<file path="config.mk">
export PLATFORM = asap7
export DESIGN_NAME = fetch_stage_flat
export DESIGN_NICKNAME = d
export VERILOG_FILES = /design/src/rtl/fetch_stage_pkg.sv /design/src/rtl/fetch_stage_if.sv /design/src/rtl/fetch_stage_if_id_reg.sv /design/src/rtl/fetch_stage.sv /design/src/flat_wrapper.sv
export SDC_FILE = /design/constraint.sdc
export NUM_CORES = 1
export LEC_CHECK = 0
export ABC_CLOCK_PERIOD_IN_PS = 240
export BUFFER_PORTS_ARGS = -buffer_cell BUFx2_ASAP7_75t_R
export CAP_MARGIN = 15
export CORE_MARGIN = 1
export CORE_UTILIZATION = 30
export CORNER = BC
export DETAILED_ROUTE_END_ITERATION = 7
export HOLD_SLACK_MARGIN = 3.0
export MAX_ROUTING_LAYER = M5
export PLACE_DENSITY = 0.5
export SETUP_SLACK_MARGIN = 30.0
export SLEW_MARGIN = 20
export SYNTH_ARGS = -nofsm -noshare
export SYNTH_HDL_FRONTEND = slang
export SYNTH_SLANG_ARGS = --single-unit
</file>
<file path="constraint.sdc">
# times in ps, capacitances in fF
create_clock -name clk -period 240 [get_ports clk]
set_clock_uncertainty 15 [all_clocks]
set_input_delay 36 -clock clk [delete_from_list [all_inputs] [get_ports clk]]
set_output_delay 36 -clock clk [all_outputs]
set_load 2 [all_outputs]
</file>
<file path="src/rtl/fetch_stage_pkg.sv">
// -----------------------------------------------------------------------------
// cpu_pkg
// Shared definitions for the 8-bit Harvard pipelined core: bus widths, the
// HALT opcode, the interrupt entry address and the fetch FSM state encoding.
// No ports (package).
// -----------------------------------------------------------------------------
package cpu_pkg;

    localparam int ADDR_W = 8;
    localparam int DATA_W = 8;

    localparam logic [DATA_W-1:0] OP_HALT    = 8'hFF;
    localparam logic [ADDR_W-1:0] INT_VECTOR = 8'hF0;
    localparam logic [ADDR_W-1:0] RESET_PC   = 8'h00;

    typedef enum logic [1:0] {
        FS_BOOT = 2'd0,
        FS_RUN  = 2'd1,
        FS_HALT = 2'd2
    } fetch_state_t;

    // PC increment wraps modulo 2^ADDR_W with no carry out.
    function automatic logic [ADDR_W-1:0] pc_inc(input logic [ADDR_W-1:0] pc);
        return pc + 1'b1;
    endfunction

endpackage

</file>
<file path="src/rtl/fetch_stage_if.sv">
// -----------------------------------------------------------------------------
// fetch_stage_if
// Bundles the fetch stage's control, instruction-memory and IF/ID signals.
// Optional interrupt signals exist only when FETCH_IRQ_EN is defined.
//   master : the fetch stage itself
//   slave  : the surrounding core (hazard unit, imem, decode, irq source)
// Signals:
//   stall_i, redirect_i, redirect_pc_i   control into fetch
//   imem_addr_o / imem_data_i            instruction memory port
//   ifid_valid_o, ifid_instr_o, ifid_pc_o IF/ID pipeline register
//   halted_o                             fetch stopped on HALT
//   irq_i, irq_done_i, irq_ack_o, epc_o  interrupt handshake (FETCH_IRQ_EN)
// -----------------------------------------------------------------------------
interface fetch_stage_if;
    import cpu_pkg::*;

    logic              stall_i;
    logic              redirect_i;
    logic [ADDR_W-1:0] redirect_pc_i;
    logic [ADDR_W-1:0] imem_addr_o;
    logic [DATA_W-1:0] imem_data_i;
    logic              ifid_valid_o;
    logic [DATA_W-1:0] ifid_instr_o;
    logic [ADDR_W-1:0] ifid_pc_o;
    logic              halted_o;
`ifdef FETCH_IRQ_EN
    logic              irq_i;
    logic              irq_done_i;
    logic              irq_ack_o;
    logic [ADDR_W-1:0] epc_o;
`endif

    modport master (
        input  stall_i, redirect_i, redirect_pc_i, imem_data_i,
`ifdef FETCH_IRQ_EN
        input  irq_i, irq_done_i,
        output irq_ack_o, epc_o,
`endif
        output imem_addr_o, ifid_valid_o, ifid_instr_o, ifid_pc_o, halted_o
    );

    modport slave (
        output stall_i, redirect_i, redirect_pc_i, imem_data_i,
`ifdef FETCH_IRQ_EN
        output irq_i, irq_done_i,
        input  irq_ack_o, epc_o,
`endif
        input  imem_addr_o, ifid_valid_o, ifid_instr_o, ifid_pc_o, halted_o
    );

endinterface

</file>
<file path="src/rtl/fetch_stage_if_id_reg.sv">
// -----------------------------------------------------------------------------
// if_id_reg
// IF/ID pipeline register. Flush clears valid (instr/pc keep their last
// value, they are don't-care while invalid); hold keeps everything; otherwise
// a new valid instruction is captured. Flush wins over hold.
// Ports:
//   clk, rst_n        clock, async active-low reset
//   i_hold, i_flush   register control
//   i_instr, i_pc     instruction and its address to capture
//   o_valid, o_instr, o_pc  register contents
// -----------------------------------------------------------------------------
module if_id_reg
    import cpu_pkg::*;
(
    input  logic              clk,
    input  logic              rst_n,
    input  logic              i_hold,
    input  logic              i_flush,
    input  logic [DATA_W-1:0] i_instr,
    input  logic [ADDR_W-1:0] i_pc,
    output logic              o_valid,
    output logic [DATA_W-1:0] o_instr,
    output logic [ADDR_W-1:0] o_pc
);

    logic              r_valid;
    logic [DATA_W-1:0] r_instr;
    logic [ADDR_W-1:0] r_pc;

    always_ff @(posedge clk or negedge rst_n) begin
        if (!rst_n) begin
            r_valid <= 1'b0;
            r_instr <= '0;
            r_pc    <= '0;
        end else if (i_flush) begin
            r_valid <= 1'b0;
        end else if (!i_hold) begin
            r_valid <= 1'b1;
            r_instr <= i_instr;
            r_pc    <= i_pc;
        end
    end

    assign o_valid = r_valid;
    assign o_instr = r_instr;
    assign o_pc    = r_pc;

endmodule

</file>
<file path="src/rtl/fetch_stage.sv">
// -----------------------------------------------------------------------------
// fetch_stage
// Instruction-fetch stage: owns the PC, the BOOT/RUN/HALT fetch FSM,
// stall/redirect handling and (optionally) interrupt entry. Feeds decode via
// the if_id_reg sub-module.
// Optional feature macro: FETCH_IRQ_EN (interrupt entry, irq ports, epc).
// Ports:
//   clk    core clock, rising edge
//   rst_n  asynchronous active-low reset
//   bus    fetch_stage_if.master (control, imem, IF/ID, halt, irq)
//
// state | meaning
// BOOT  | first cycle after reset, bubble, PC not advanced
// RUN   | fetching one instruction per non-stalled cycle
// HALT  | HALT opcode issued, PC frozen, waiting for redirect
// -----------------------------------------------------------------------------
module fetch_stage
    import cpu_pkg::*;
#(
    parameter logic [ADDR_W-1:0] RESET_PC    = cpu_pkg::RESET_PC,
    parameter logic [DATA_W-1:0] HALT_OPCODE = OP_HALT
`ifdef FETCH_IRQ_EN
   ,parameter logic [ADDR_W-1:0] INT_VECTOR  = cpu_pkg::INT_VECTOR
`endif
) (
    input  logic          clk,
    input  logic          rst_n,
    fetch_stage_if.master bus
);

    localparam logic [1:0] S_BOOT = FS_BOOT;
    localparam logic [1:0] S_RUN  = FS_RUN;
    localparam logic [1:0] S_HALT = FS_HALT;

    logic [ADDR_W-1:0] r_pc;
    logic [1:0]        r_state;
    logic              w_hold;
    logic              w_flush;
    logic              w_take_irq;

`ifdef FETCH_IRQ_EN
    logic              r_in_service;
    logic              r_irq_ack;
    logic [ADDR_W-1:0] r_epc;
`endif

    always_comb begin
        w_take_irq = 1'b0;
`ifdef FETCH_IRQ_EN
        w_take_irq = (r_state == S_RUN) && !bus.redirect_i && !bus.stall_i &&
                     bus.irq_i && !r_in_service;
`endif
        w_hold  = bus.stall_i && !bus.redirect_i;
        // Anything other than a plain RUN fetch leaves a bubble behind it.
        w_flush = bus.redirect_i ||
                  (!bus.stall_i && ((r_state != S_RUN) || w_take_irq));
    end

    always_ff @(posedge clk or negedge rst_n) begin
        if (!rst_n) begin
            r_pc    <= RESET_PC;
            r_state <= S_BOOT;
        end else if (bus.redirect_i) begin
            r_pc    <= bus.redirect_pc_i;
            r_state <= S_RUN;
        end else if (!bus.stall_i) begin
            case (r_state)
                S_BOOT: r_state <= S_RUN;
                S_RUN: begin
                    if (w_take_irq) begin
`ifdef FETCH_IRQ_EN
                        r_pc <= INT_VECTOR;
`endif
                    end else begin
                        r_pc <= pc_inc(r_pc);
                        if (bus.imem_data_i == HALT_OPCODE)
                            r_state <= S_HALT;
                    end
                end
                S_HALT:  r_state <= S_HALT;
                default: r_state <= S_BOOT;
            endcase
        end
    end

`ifdef FETCH_IRQ_EN
    always_ff @(posedge clk or negedge rst_n) begin
        if (!rst_n) begin
            r_in_service <= 1'b0;
            r_irq_ack    <= 1'b0;
            r_epc        <= '0;
        end else begin
            r_irq_ack <= w_take_irq;
            if (w_take_irq) begin
                r_epc        <= r_pc;
                r_in_service <= 1'b1;
            end else if (bus.irq_done_i) begin
                r_in_service <= 1'b0;
            end
        end
    end

    assign bus.irq_ack_o = r_irq_ack;
    assign bus.epc_o     = r_epc;
`endif

    if_id_reg u_if_id_reg (
        .clk     (clk),
        .rst_n   (rst_n),
        .i_hold  (w_hold),
        .i_flush (w_flush),
        .i_instr (bus.imem_data_i),
        .i_pc    (r_pc),
        .o_valid (bus.ifid_valid_o),
        .o_instr (bus.ifid_instr_o),
        .o_pc    (bus.ifid_pc_o)
    );

    assign bus.imem_addr_o = r_pc;
    assign bus.halted_o    = (r_state == S_HALT);

endmodule

</file>
<file path="src/flat_wrapper.sv">
// flat-port wrapper written by rule: the top's interface ports become plain ports
module fetch_stage_flat import cpu_pkg::*;
#(
    parameter logic [ADDR_W-1:0] RESET_PC    = cpu_pkg::RESET_PC,
    parameter logic [DATA_W-1:0] HALT_OPCODE = OP_HALT

)
  (clk, rst_n, bus_stall_i, bus_redirect_i, bus_redirect_pc_i, bus_imem_data_i, bus_imem_addr_o, bus_ifid_valid_o, bus_ifid_instr_o, bus_ifid_pc_o, bus_halted_o);
  fetch_stage_if bus_i ();
  input  logic clk;
  input  logic rst_n;
  input wire logic [$bits(bus_i.stall_i)-1:0] bus_stall_i;
  input wire logic [$bits(bus_i.redirect_i)-1:0] bus_redirect_i;
  input wire logic [$bits(bus_i.redirect_pc_i)-1:0] bus_redirect_pc_i;
  input wire logic [$bits(bus_i.imem_data_i)-1:0] bus_imem_data_i;
  output wire logic [$bits(bus_i.imem_addr_o)-1:0] bus_imem_addr_o;
  output wire logic [$bits(bus_i.ifid_valid_o)-1:0] bus_ifid_valid_o;
  output wire logic [$bits(bus_i.ifid_instr_o)-1:0] bus_ifid_instr_o;
  output wire logic [$bits(bus_i.ifid_pc_o)-1:0] bus_ifid_pc_o;
  output wire logic [$bits(bus_i.halted_o)-1:0] bus_halted_o;
  assign bus_i.stall_i = bus_stall_i;
  assign bus_i.redirect_i = bus_redirect_i;
  assign bus_i.redirect_pc_i = bus_redirect_pc_i;
  assign bus_i.imem_data_i = bus_imem_data_i;
  assign bus_imem_addr_o = bus_i.imem_addr_o;
  assign bus_ifid_valid_o = bus_i.ifid_valid_o;
  assign bus_ifid_instr_o = bus_i.ifid_instr_o;
  assign bus_ifid_pc_o = bus_i.ifid_pc_o;
  assign bus_halted_o = bus_i.halted_o;
  fetch_stage #(.RESET_PC(RESET_PC), .HALT_OPCODE(HALT_OPCODE)) u_core (.clk(clk), .rst_n(rst_n), .bus(bus_i));
endmodule
</file>
* Word level (Yosys, flattened, before mapping)
Cells that the tools add are included.
** Word-level totals
- Input bits :: 20
- Output and inout port bits :: 26
- Logic and storage cells :: 34
- Register bits after elaboration :: 27
** Cells by class
- Reduce and logical (&&, ||, !) cells :: 10
- Multiplexer cells :: 9
- Equality and inequality tests :: 7
- Add/subtract/negate cells :: 1
- Bitwise gates (word level) :: 2
** Operator list (number)
- 8-bit 2-to-1 mux :: 3
- 8-bit by 1-bit adder with 8-bit output, second input constant :: 1
- 8-bit == test, second input constant :: 1
- 2-bit 2-to-1 mux :: 3
- 2-bit by 1-bit inequality test with 1-bit output, second input constant :: 3
- 2-bit case mux with 3 select lines :: 1
- 2-bit AND reduction :: 3
- 3-bit by 2-bit inequality test with 1-bit output, second input constant :: 1
- 2-bit by 1-bit == test with 1-bit output, second input constant :: 1
- 2-bit == test, second input constant :: 1
- 1-bit logical AND :: 2
- 1-bit logical NOT :: 2
- 2-bit logical NOT :: 1
- 1-bit 2-to-1 mux :: 2
- 1-bit NOT :: 2
- 2-bit nonzero test :: 1
- 1-bit logical OR :: 1

* Depth between registers and ports, before layout
Gate-level depths: netlist (run 1).
- Depth in word-level cells :: 5
- Mapped depth :: 6
- Mapped depth without buffers :: 4

* Hierarchy
Synthesis (run 1) repeated with hierarchy kept, for this count alone.
** Second synthesis, totals
- Cells, all modules :: 147
- Area, all modules :: 21.316 um^2
** By module, submodules not included
- if_id_reg :: sequential area each 6.444 um^2, instances 1, area each 11.635 um^2, cells an instance 74
- fetch_stage :: sequential area each 3.791 um^2, instances 1, area each 9.681 um^2, cells an instance 73

* Worst setup path before layout (run 1)
No wires, ideal clock.
- Kind :: flip-flop to flip-flop
- From :: reg u_core.r_pc[0], in the netlist u_core.bus.imem_addr_o[0]
- To :: reg u_core.r_pc[5], in the netlist u_core.bus.imem_addr_o[5]
- Period minus slack after synthesis :: 175.1 ps
- Stages on the path, launching flop included :: 5
- Buffers on the path :: 0
- Slack :: 64.9 ps
- Required time :: 210.4 ps
- Setup time :: 14.6 ps
- Arrival time :: 145.4 ps
- Cell sequence :: DFFASRHQNx1 -> OR3x2 -> OR5x1 -> XNOR2x1 -> AO21x2
** On the way
- Longest elaborated chain between the ends :: 4
** Ends and longest elaborated chain
- from (decl) :: line fetch_stage.sv:35 : logic [ADDR_W-1:0] r_pc;
- from (signal assigned) :: line fetch_stage.sv:64 : r_pc <= bus.redirect_pc_i;
- from (signal assigned) :: line fetch_stage.sv:75 : r_pc <= pc_inc(r_pc);
- 8-bit by 1-bit adder with 8-bit output :: line fetch_stage_pkg.sv:24 : return pc + 1'b1;
- 8-bit 2-to-1 mux :: line fetch_stage.sv:67 : case (r_state)
- 8-bit 2-to-1 mux :: line fetch_stage.sv:66 : end else if (!bus.stall_i) begin
- 8-bit 2-to-1 mux :: line fetch_stage.sv:63 : end else if (bus.redirect_i) begin
Every way passes these cells. The select of a mux whose other input is x is not followed.
A chain may end at the register's enable or synchronous reset.

* Worst setup path in the final report (run 1)
- From :: reg u_core.r_state[1]
- To :: out bus_halted_o
** On the way
- Longest elaborated chain between the ends :: 1
** Ends and longest elaborated chain
- from (decl) :: line fetch_stage.sv:36 : logic [1:0] r_state;
- from (signal assigned) :: line fetch_stage.sv:62 : r_state <= S_BOOT;
- from (signal assigned) :: line fetch_stage.sv:65 : r_state <= S_RUN;
- from (signal assigned) :: line fetch_stage.sv:68 : S_BOOT: r_state <= S_RUN;
- 2-bit == test :: line fetch_stage.sv:120 : assign bus.halted_o = (r_state == S_HALT);
- to (decl) :: line flat_wrapper.sv:20 : output wire logic [$bits(bus_i.halted_o)-1:0] bus_halted_o;
Every way passes these cells.

==> results of run 1 <==
[logic make-up after synthesis]
family                 Yosys count  share of synthesized area [%]
AND/OR/NAND/NOR                 42                           19.4
XOR/XNOR                         6                           5.14
flip-flops                      27                           50.8
AO/OA/AOI/OAI                   32                           15.8
buffers and inverters           34                           8.68
other                            1                          0.217
[registers in the layout, summed over array words and instances, names as in the netlist]
name	cells
u_core.u_if_id_reg.o_instr	8
u_core.u_if_id_reg.o_valid	1
u_core.bus.imem_addr_o	8
u_core.u_if_id_reg.o_pc	8
u_core.r_state	2
[report_power, final]
group / internal, uW / leakage (uW) / switching [uW]
logic: 67.5 / 0.00952 / 63.8
clock network: 45.6 / 0.000359 / 51.0
registers: 167 / 0.00316 / 16.3
total: 280 / 0.0130 / 131
[repair_timing]
| action | in CTS | in global routing |
|---|---|---|
| hold endpoints to repair | 38 | 6 |
| gates resized for setup | 0 | 0 |
| hold buffers | 13 | 5 |
| endpoints found under the setup margin | 1 | 0 |
| setup buffers | 1 | 0 |
[layer usage]
layer,up-vias,routed length (um),track usage [%]
M1,598,-,-
M2,765,148,10.7
M3,94,180,9.75
M4,33,33,1.61
M5,0,31,2.60
M6,0,0,-
M7,-,0,-
[cell usage in the layout (no fill, tap or decap), drive strengths merged]
cell,count
OR2,2
OA21,9
BUF,69
AND3,1
AO22,1
OR4,3
OA211,2
NAND2,9
AND4,3
AND2,9
AO32,1
OR5,2
DFFASRHQN,27
AO221,1
OR3,3
TIEHI,27
AO21,17
AOI21,1
NOR2,10
XNOR2,6
INV,29
[per-stage QoR]
step           util [%]  instance area [sq um]  cells  hold WS, ps  worst slack, ps
2_1_floorplan         -                   21.3    168         4.10             64.9
5_1_grt            42.2                   27.8    292         3.03             39.0
4_1_cts            41.6                   27.5    287         3.14             45.2
3_5_place_dp       39.4                   26.0    269         33.2             44.8
6_report           42.2                   27.8    292         4.75             45.3
3_3_place_gp       39.4                   26.0    269         32.9             46.9
[cells in the mapped netlist]
| cell | count | area, sq um |
|---|---|---|
| XNOR2x2 | 1 | 0.160 |
| XNOR2x1 | 5 | 0.875 |
| BUFx2 | 2 | 0.146 |
| OR5x1 | 2 | 0.233 |
| OR4x2 | 2 | 0.233 |
| BUFx6f | 1 | 0.146 |
| AOI21x1 | 1 | 0.117 |
| NOR2x1 | 10 | 0.875 |
| AO221x1 | 1 | 0.146 |
| BUFx3 | 2 | 0.175 |
| AO21x1 | 15 | 1.31 |
| DFFASRHQNx1 | 27 | 10.2 |
| OR4x1 | 1 | 0.102 |
| NAND2x1 | 9 | 0.787 |
| INVx2 | 1 | 0.0583 |
| AO21x2 | 2 | 0.204 |
| AND2x2 | 9 | 0.787 |
| OR3x4 | 1 | 0.131 |
| OA21x2 | 9 | 0.919 |
| AND4x1 | 3 | 0.306 |
| INVx1 | 28 | 1.22 |
| OR3x1 | 1 | 0.0875 |
| OA211x2 | 2 | 0.233 |
| AO32x1 | 1 | 0.117 |
| OR3x2 | 1 | 0.102 |
| TIEHIx1 | 1 | 0.0437 |
| OR2x2 | 2 | 0.175 |
| AO22x1 | 1 | 0.131 |
| AND3x1 | 1 | 0.0875 |
[tightest hold or removal path, delay by kind of cell]
kind	cells	cell delay (ps)
compound gates	1	14
buf+inv	2	23
[cell type report]
cell class	instances	area (sq um)	area share [%]
inverters	29	1.28	4.61
clock buffers	4	0.452	1.62
repair buffers	65	4.83	17.3
multi-input cells	80	8.12	29.2
flip-flops and latches	27	10.2	36.8
tie cells	27	1.18	4.24
well taps	60	1.75	6.28
[worst paths after layout]
kind,depth (start not counted),end,from
max in group asynchronous,4,u_core.u_if_id_reg.o_instr[3],rst_n
min,3,u_core.u_if_id_reg.o_instr[3],bus_imem_data_i[3]
min reg2reg,2,u_core.u_if_id_reg.o_pc[7],u_core.bus.imem_addr_o[7]
max reg2reg,4,u_core.bus.imem_addr_o[5],u_core.bus.imem_addr_o[0]
min in group asynchronous,3,u_core.u_if_id_reg.o_instr[4],rst_n
max,3,bus_halted_o,u_core.r_state[1]
==> results.cfg, run 1 <==
[run_status]
outcome = finished clean

[timing]
hold_viol = 0
final.setup.tns_ps = 0
finalSetupViolCount = 0
rsz0062_at_grt = no
period_share_pct = 81.1
layout_min_cycle_time_ps = 195
max_slew_margin_pct = 73.0
max_freq_mhz = 5140
worst_pin_slew_ps = 86.4
slew_violations = 0

[cells_and_area]
nets = 253
final_layout_size_suffix_gt1_share_pct = 42.7
diodes = 0
nFillCells = 376
area_growth_pct = 38.2

[logic_synthesis]
syn_inst = 142
ys_ff_latch = 27
yosys_warnings = 1
syn-cell-area_sq_um = 20.2
synth_cell_types = 29
syn_avg_cell_area_sq_um = 0.142
synth_seq_area_share_pct = 50.8

[drt]
drc = 0
drt_pass1_iterations = 2
ant_nets = 0
routed_wl_um = 394
avgViaCountPerCell = 5.10
vias = 1490
dr.first_iter.drc_count = 26
wl_per_cell_um = 1.35

[clocking]
cts-root-buf = BUFx2
path_clk_slew_ps = 34
cts_htree_levels = 1
clockBufferDepth = 2
clk_latency_ps = 38
clkSinkCount = 27
cts_inserted_buffers = 3
cts_tree = built

[power]
total_power_uw = 411
ir_drop_v = 0.00382
total_leakage_power_uw = 0.0130
power_density_nw_per_um2 = 14800

[worst_setup_path]
path_cells = INVx1 -> AND2x2 -> BUFx2
slowest_delay_ps = 47
start_kind = flop
crit_family = flip-flops
critPathMaxFanout = 8
crit_path_top_delay_cell = DFFASRHQNx1
cp.required_ps = 189
rrSetupSlack_ps = 52
path_buf_inv = 2
crit_arrival_ps = 144
crit_path_end_kind = output port
path_class = reg2out

[placement]
place_congestion = 0.503
numPortBuffers = 45
dpl.hpwl_um = 308

[floorplan]
fp.dieH_um = 10.2
rows = 30
die_area_sq_um = 104
start_util_pct = 30.5
core_region_area_sq_um = 66.0
die_w_um = 10.2
ios = 46

[global_route]
grt_usage_pct = 6.55
grt_max_degree = 35
grt_pass1_vias = 1450
grt_pass1_wl_um = 648
grt.overflow.total = 0

[min_path]
hp-class = in2reg

[run]
max_cap_viol_count = 0
Note: power is estimated with default switching activity, not from simulation.
==> run 2: changes to the inputs <==
ABC_CLOCK_PERIOD_IN_PS = 175   (was 240)
PLACE_DENSITY = 0.52   (was 0.5)
clock period = 175 ps   (was 240 ps; I/O delays follow)
==> run 2 against run 1 <==
Against the previous run: clock-buffer cell count unchanged; total power up 54%; global-route usage up 0.92 points; flip-flop and latch count unchanged; die area unchanged; first-iteration DRC count down 50%; combinational power up 120%; cell area up 21%.
==> results.cfg, run 2 (same netlist as run 1, synthesis figures left out) <==
[run_status]
outcome = finished clean

[worst_setup_path]
ff2ff_path_depth = 4
rrSetupSlack_ps = 3
path_cells = OR2x2 -> OR4x1 -> XNOR2x2 -> AO21x1
crit_arrival_ps = 182
crit_path_end_kind = flop
cp.required_ps = 185
critPathMaxFanout = 7
start_kind = flop
path_class = reg2reg
slowest_delay_ps = 57
crit_path_top_delay_cell = DFFASRHQNx1

[drt]
vias = 1765
avgViaCountPerCell = 5.03
ant_nets = 0
dr.first_iter.drc_count = 13
routed_wl_um = 443
drc = 0
wl_per_cell_um = 1.26
drt_pass1_iterations = 3

[power]
total_leakage_power_uw = 0.0180
ir_drop_v = 0.00426
power_density_nw_per_um2 = 18800

[cells_and_area]
nFillCells = 396
final_layout_size_suffix_gt1_share_pct = 57.7
register_area_sq_um = 10.2
multi_input_comb_area_sq_um = 8.19
nets = 312
final_common_cell = BUFx3
stdcell_count = 351
area_growth_pct = 67.4
final_cell_mix = BUFx3 (64), BUFx2 (55), DFFASRHQNx1 (27), TIEHIx1 (27), INVx1 (20)
diodes = 0
fin_util_pct = 51.1

[global_route]
grt_usage_pct = 7.47
grt.m3_usage_pct = 10.4
grt_pass1_wl_um = 747
grt.overflow.total = 0
grt_use_m2_pct = 13.5
gr-usage-m4_pct = 1.98
grt.busiest_layer = M2
grt_max_degree = 28
grt_pass1_vias = 1682

[timing]
slew_violations = 0
layout_min_cycle_time_ps = 172
period_share_pct = 98.1
rsz0062_at_grt = yes
max_freq_mhz = 5820
worst_pin_slew_ps = 87.6
max_slew_margin_pct = 72.6
hold_viol = 0
finalSetupViolCount = 0

[placement]
dpl.hpwl_um = 316
place_congestion = 0.529
dp_cells = 279
numPortBuffers = 45

[floorplan]
fp.dieH_um = 10.2
core_region_area_sq_um = 66.0
rows = 30
start_util_pct = 30.5
die_w_um = 10.2
ios = 46
die_area_sq_um = 104

[clocking]
clkSinkCount = 27
cts_htree_levels = 1
clk_latency_ps = 37
cts_inserted_buffers = 3
cts_tree = built
clockBufferDepth = 2
path_clk_slew_ps = 33
cts-root-buf = BUFx2

[min_path]
hp-class = in2async

[run]
max_cap_viol_count = 0
run 2: cell types whose count changed in the layout (fill, tap and decap cells not counted), sizes merged:
| cell | change |
|---|---|
| BUF | +59 |
run 2: layout make-up:
cell class	count	area share (%)
tie	27	3.50
inverter	29	4.37
sequential	27	30.4
clock buffer	4	0.865
tap	60	5.19
multi-input combinational	80	24.3
timing repair buffer	124	31.4
run 2: what timing repair did:
action | CTS | global route
pin swaps | 10 | 10
endpoints found under the hold margin | 45 | 4
setup endpoints to repair | 51 | 51
hold buffers | 28 | 4
resized for setup | 45 | 4
setup buffers | 27 | 9
run 2: metal layers:
layer / vias to the layer above / wire (um)
M1: 714 / -
M2: 937 / 176
M3: 82 / 204
M4: 32 / 37
M5: 0 / 25
M6: 0 / 0
M7: - / 0
run 2: stage by stage:
stage / cell area, sq um / hold WS, ps / setup slack (ps) / power [uW] / setup TNS (ps)
2_1_floorplan: 21.4 / -5.65 / 3.03 / 372 / 0
3_3_place_gp: 26.9 / 27.2 / 3.71 / 442 / 0
3_5_place_dp: 26.9 / 27.2 / 1.88 / 443 / 0
4_1_cts: 32.5 / 3.19 / 3.11 / 620 / 0
5_1_grt: 33.7 / 3.69 / -1.10 / 659 / -2.27
6_report: 33.7 / 3.99 / 3.28 / 634 / 0
run 2: power breakdown:
group | leakage [uW] | internal, uW | switching, uW
Combinational | 0.0147 | 173 | 116
Clock | 0.000174 | 30.8 | 69.6
Sequential | 0.00316 | 229 | 15.5
run 2: path summary, 6_finish.rpt:
kind | startpoint | to
worst max-delay path | u_core.r_state[0] | u_core.bus.imem_addr_o[2]
worst min-delay path | rst_n | u_core.bus.imem_addr_o[6]
worst max register to register | u_core.r_state[0] | u_core.bus.imem_addr_o[2]
max in group asynchronous | rst_n | u_core.u_if_id_reg.o_instr[3]
worst min register to register | u_core.u_if_id_reg.o_pc[4] | u_core.u_if_id_reg.o_pc[4]
min in group clk | bus_redirect_pc_i[2] | u_core.bus.imem_addr_o[2]
run 2: worst max-delay path: cells and delay by family (launching register included):
family          cells  cell delay [ps]
simple gates        2               54
flops               1               57
compound gates      1               13
xor+xnor            1               21
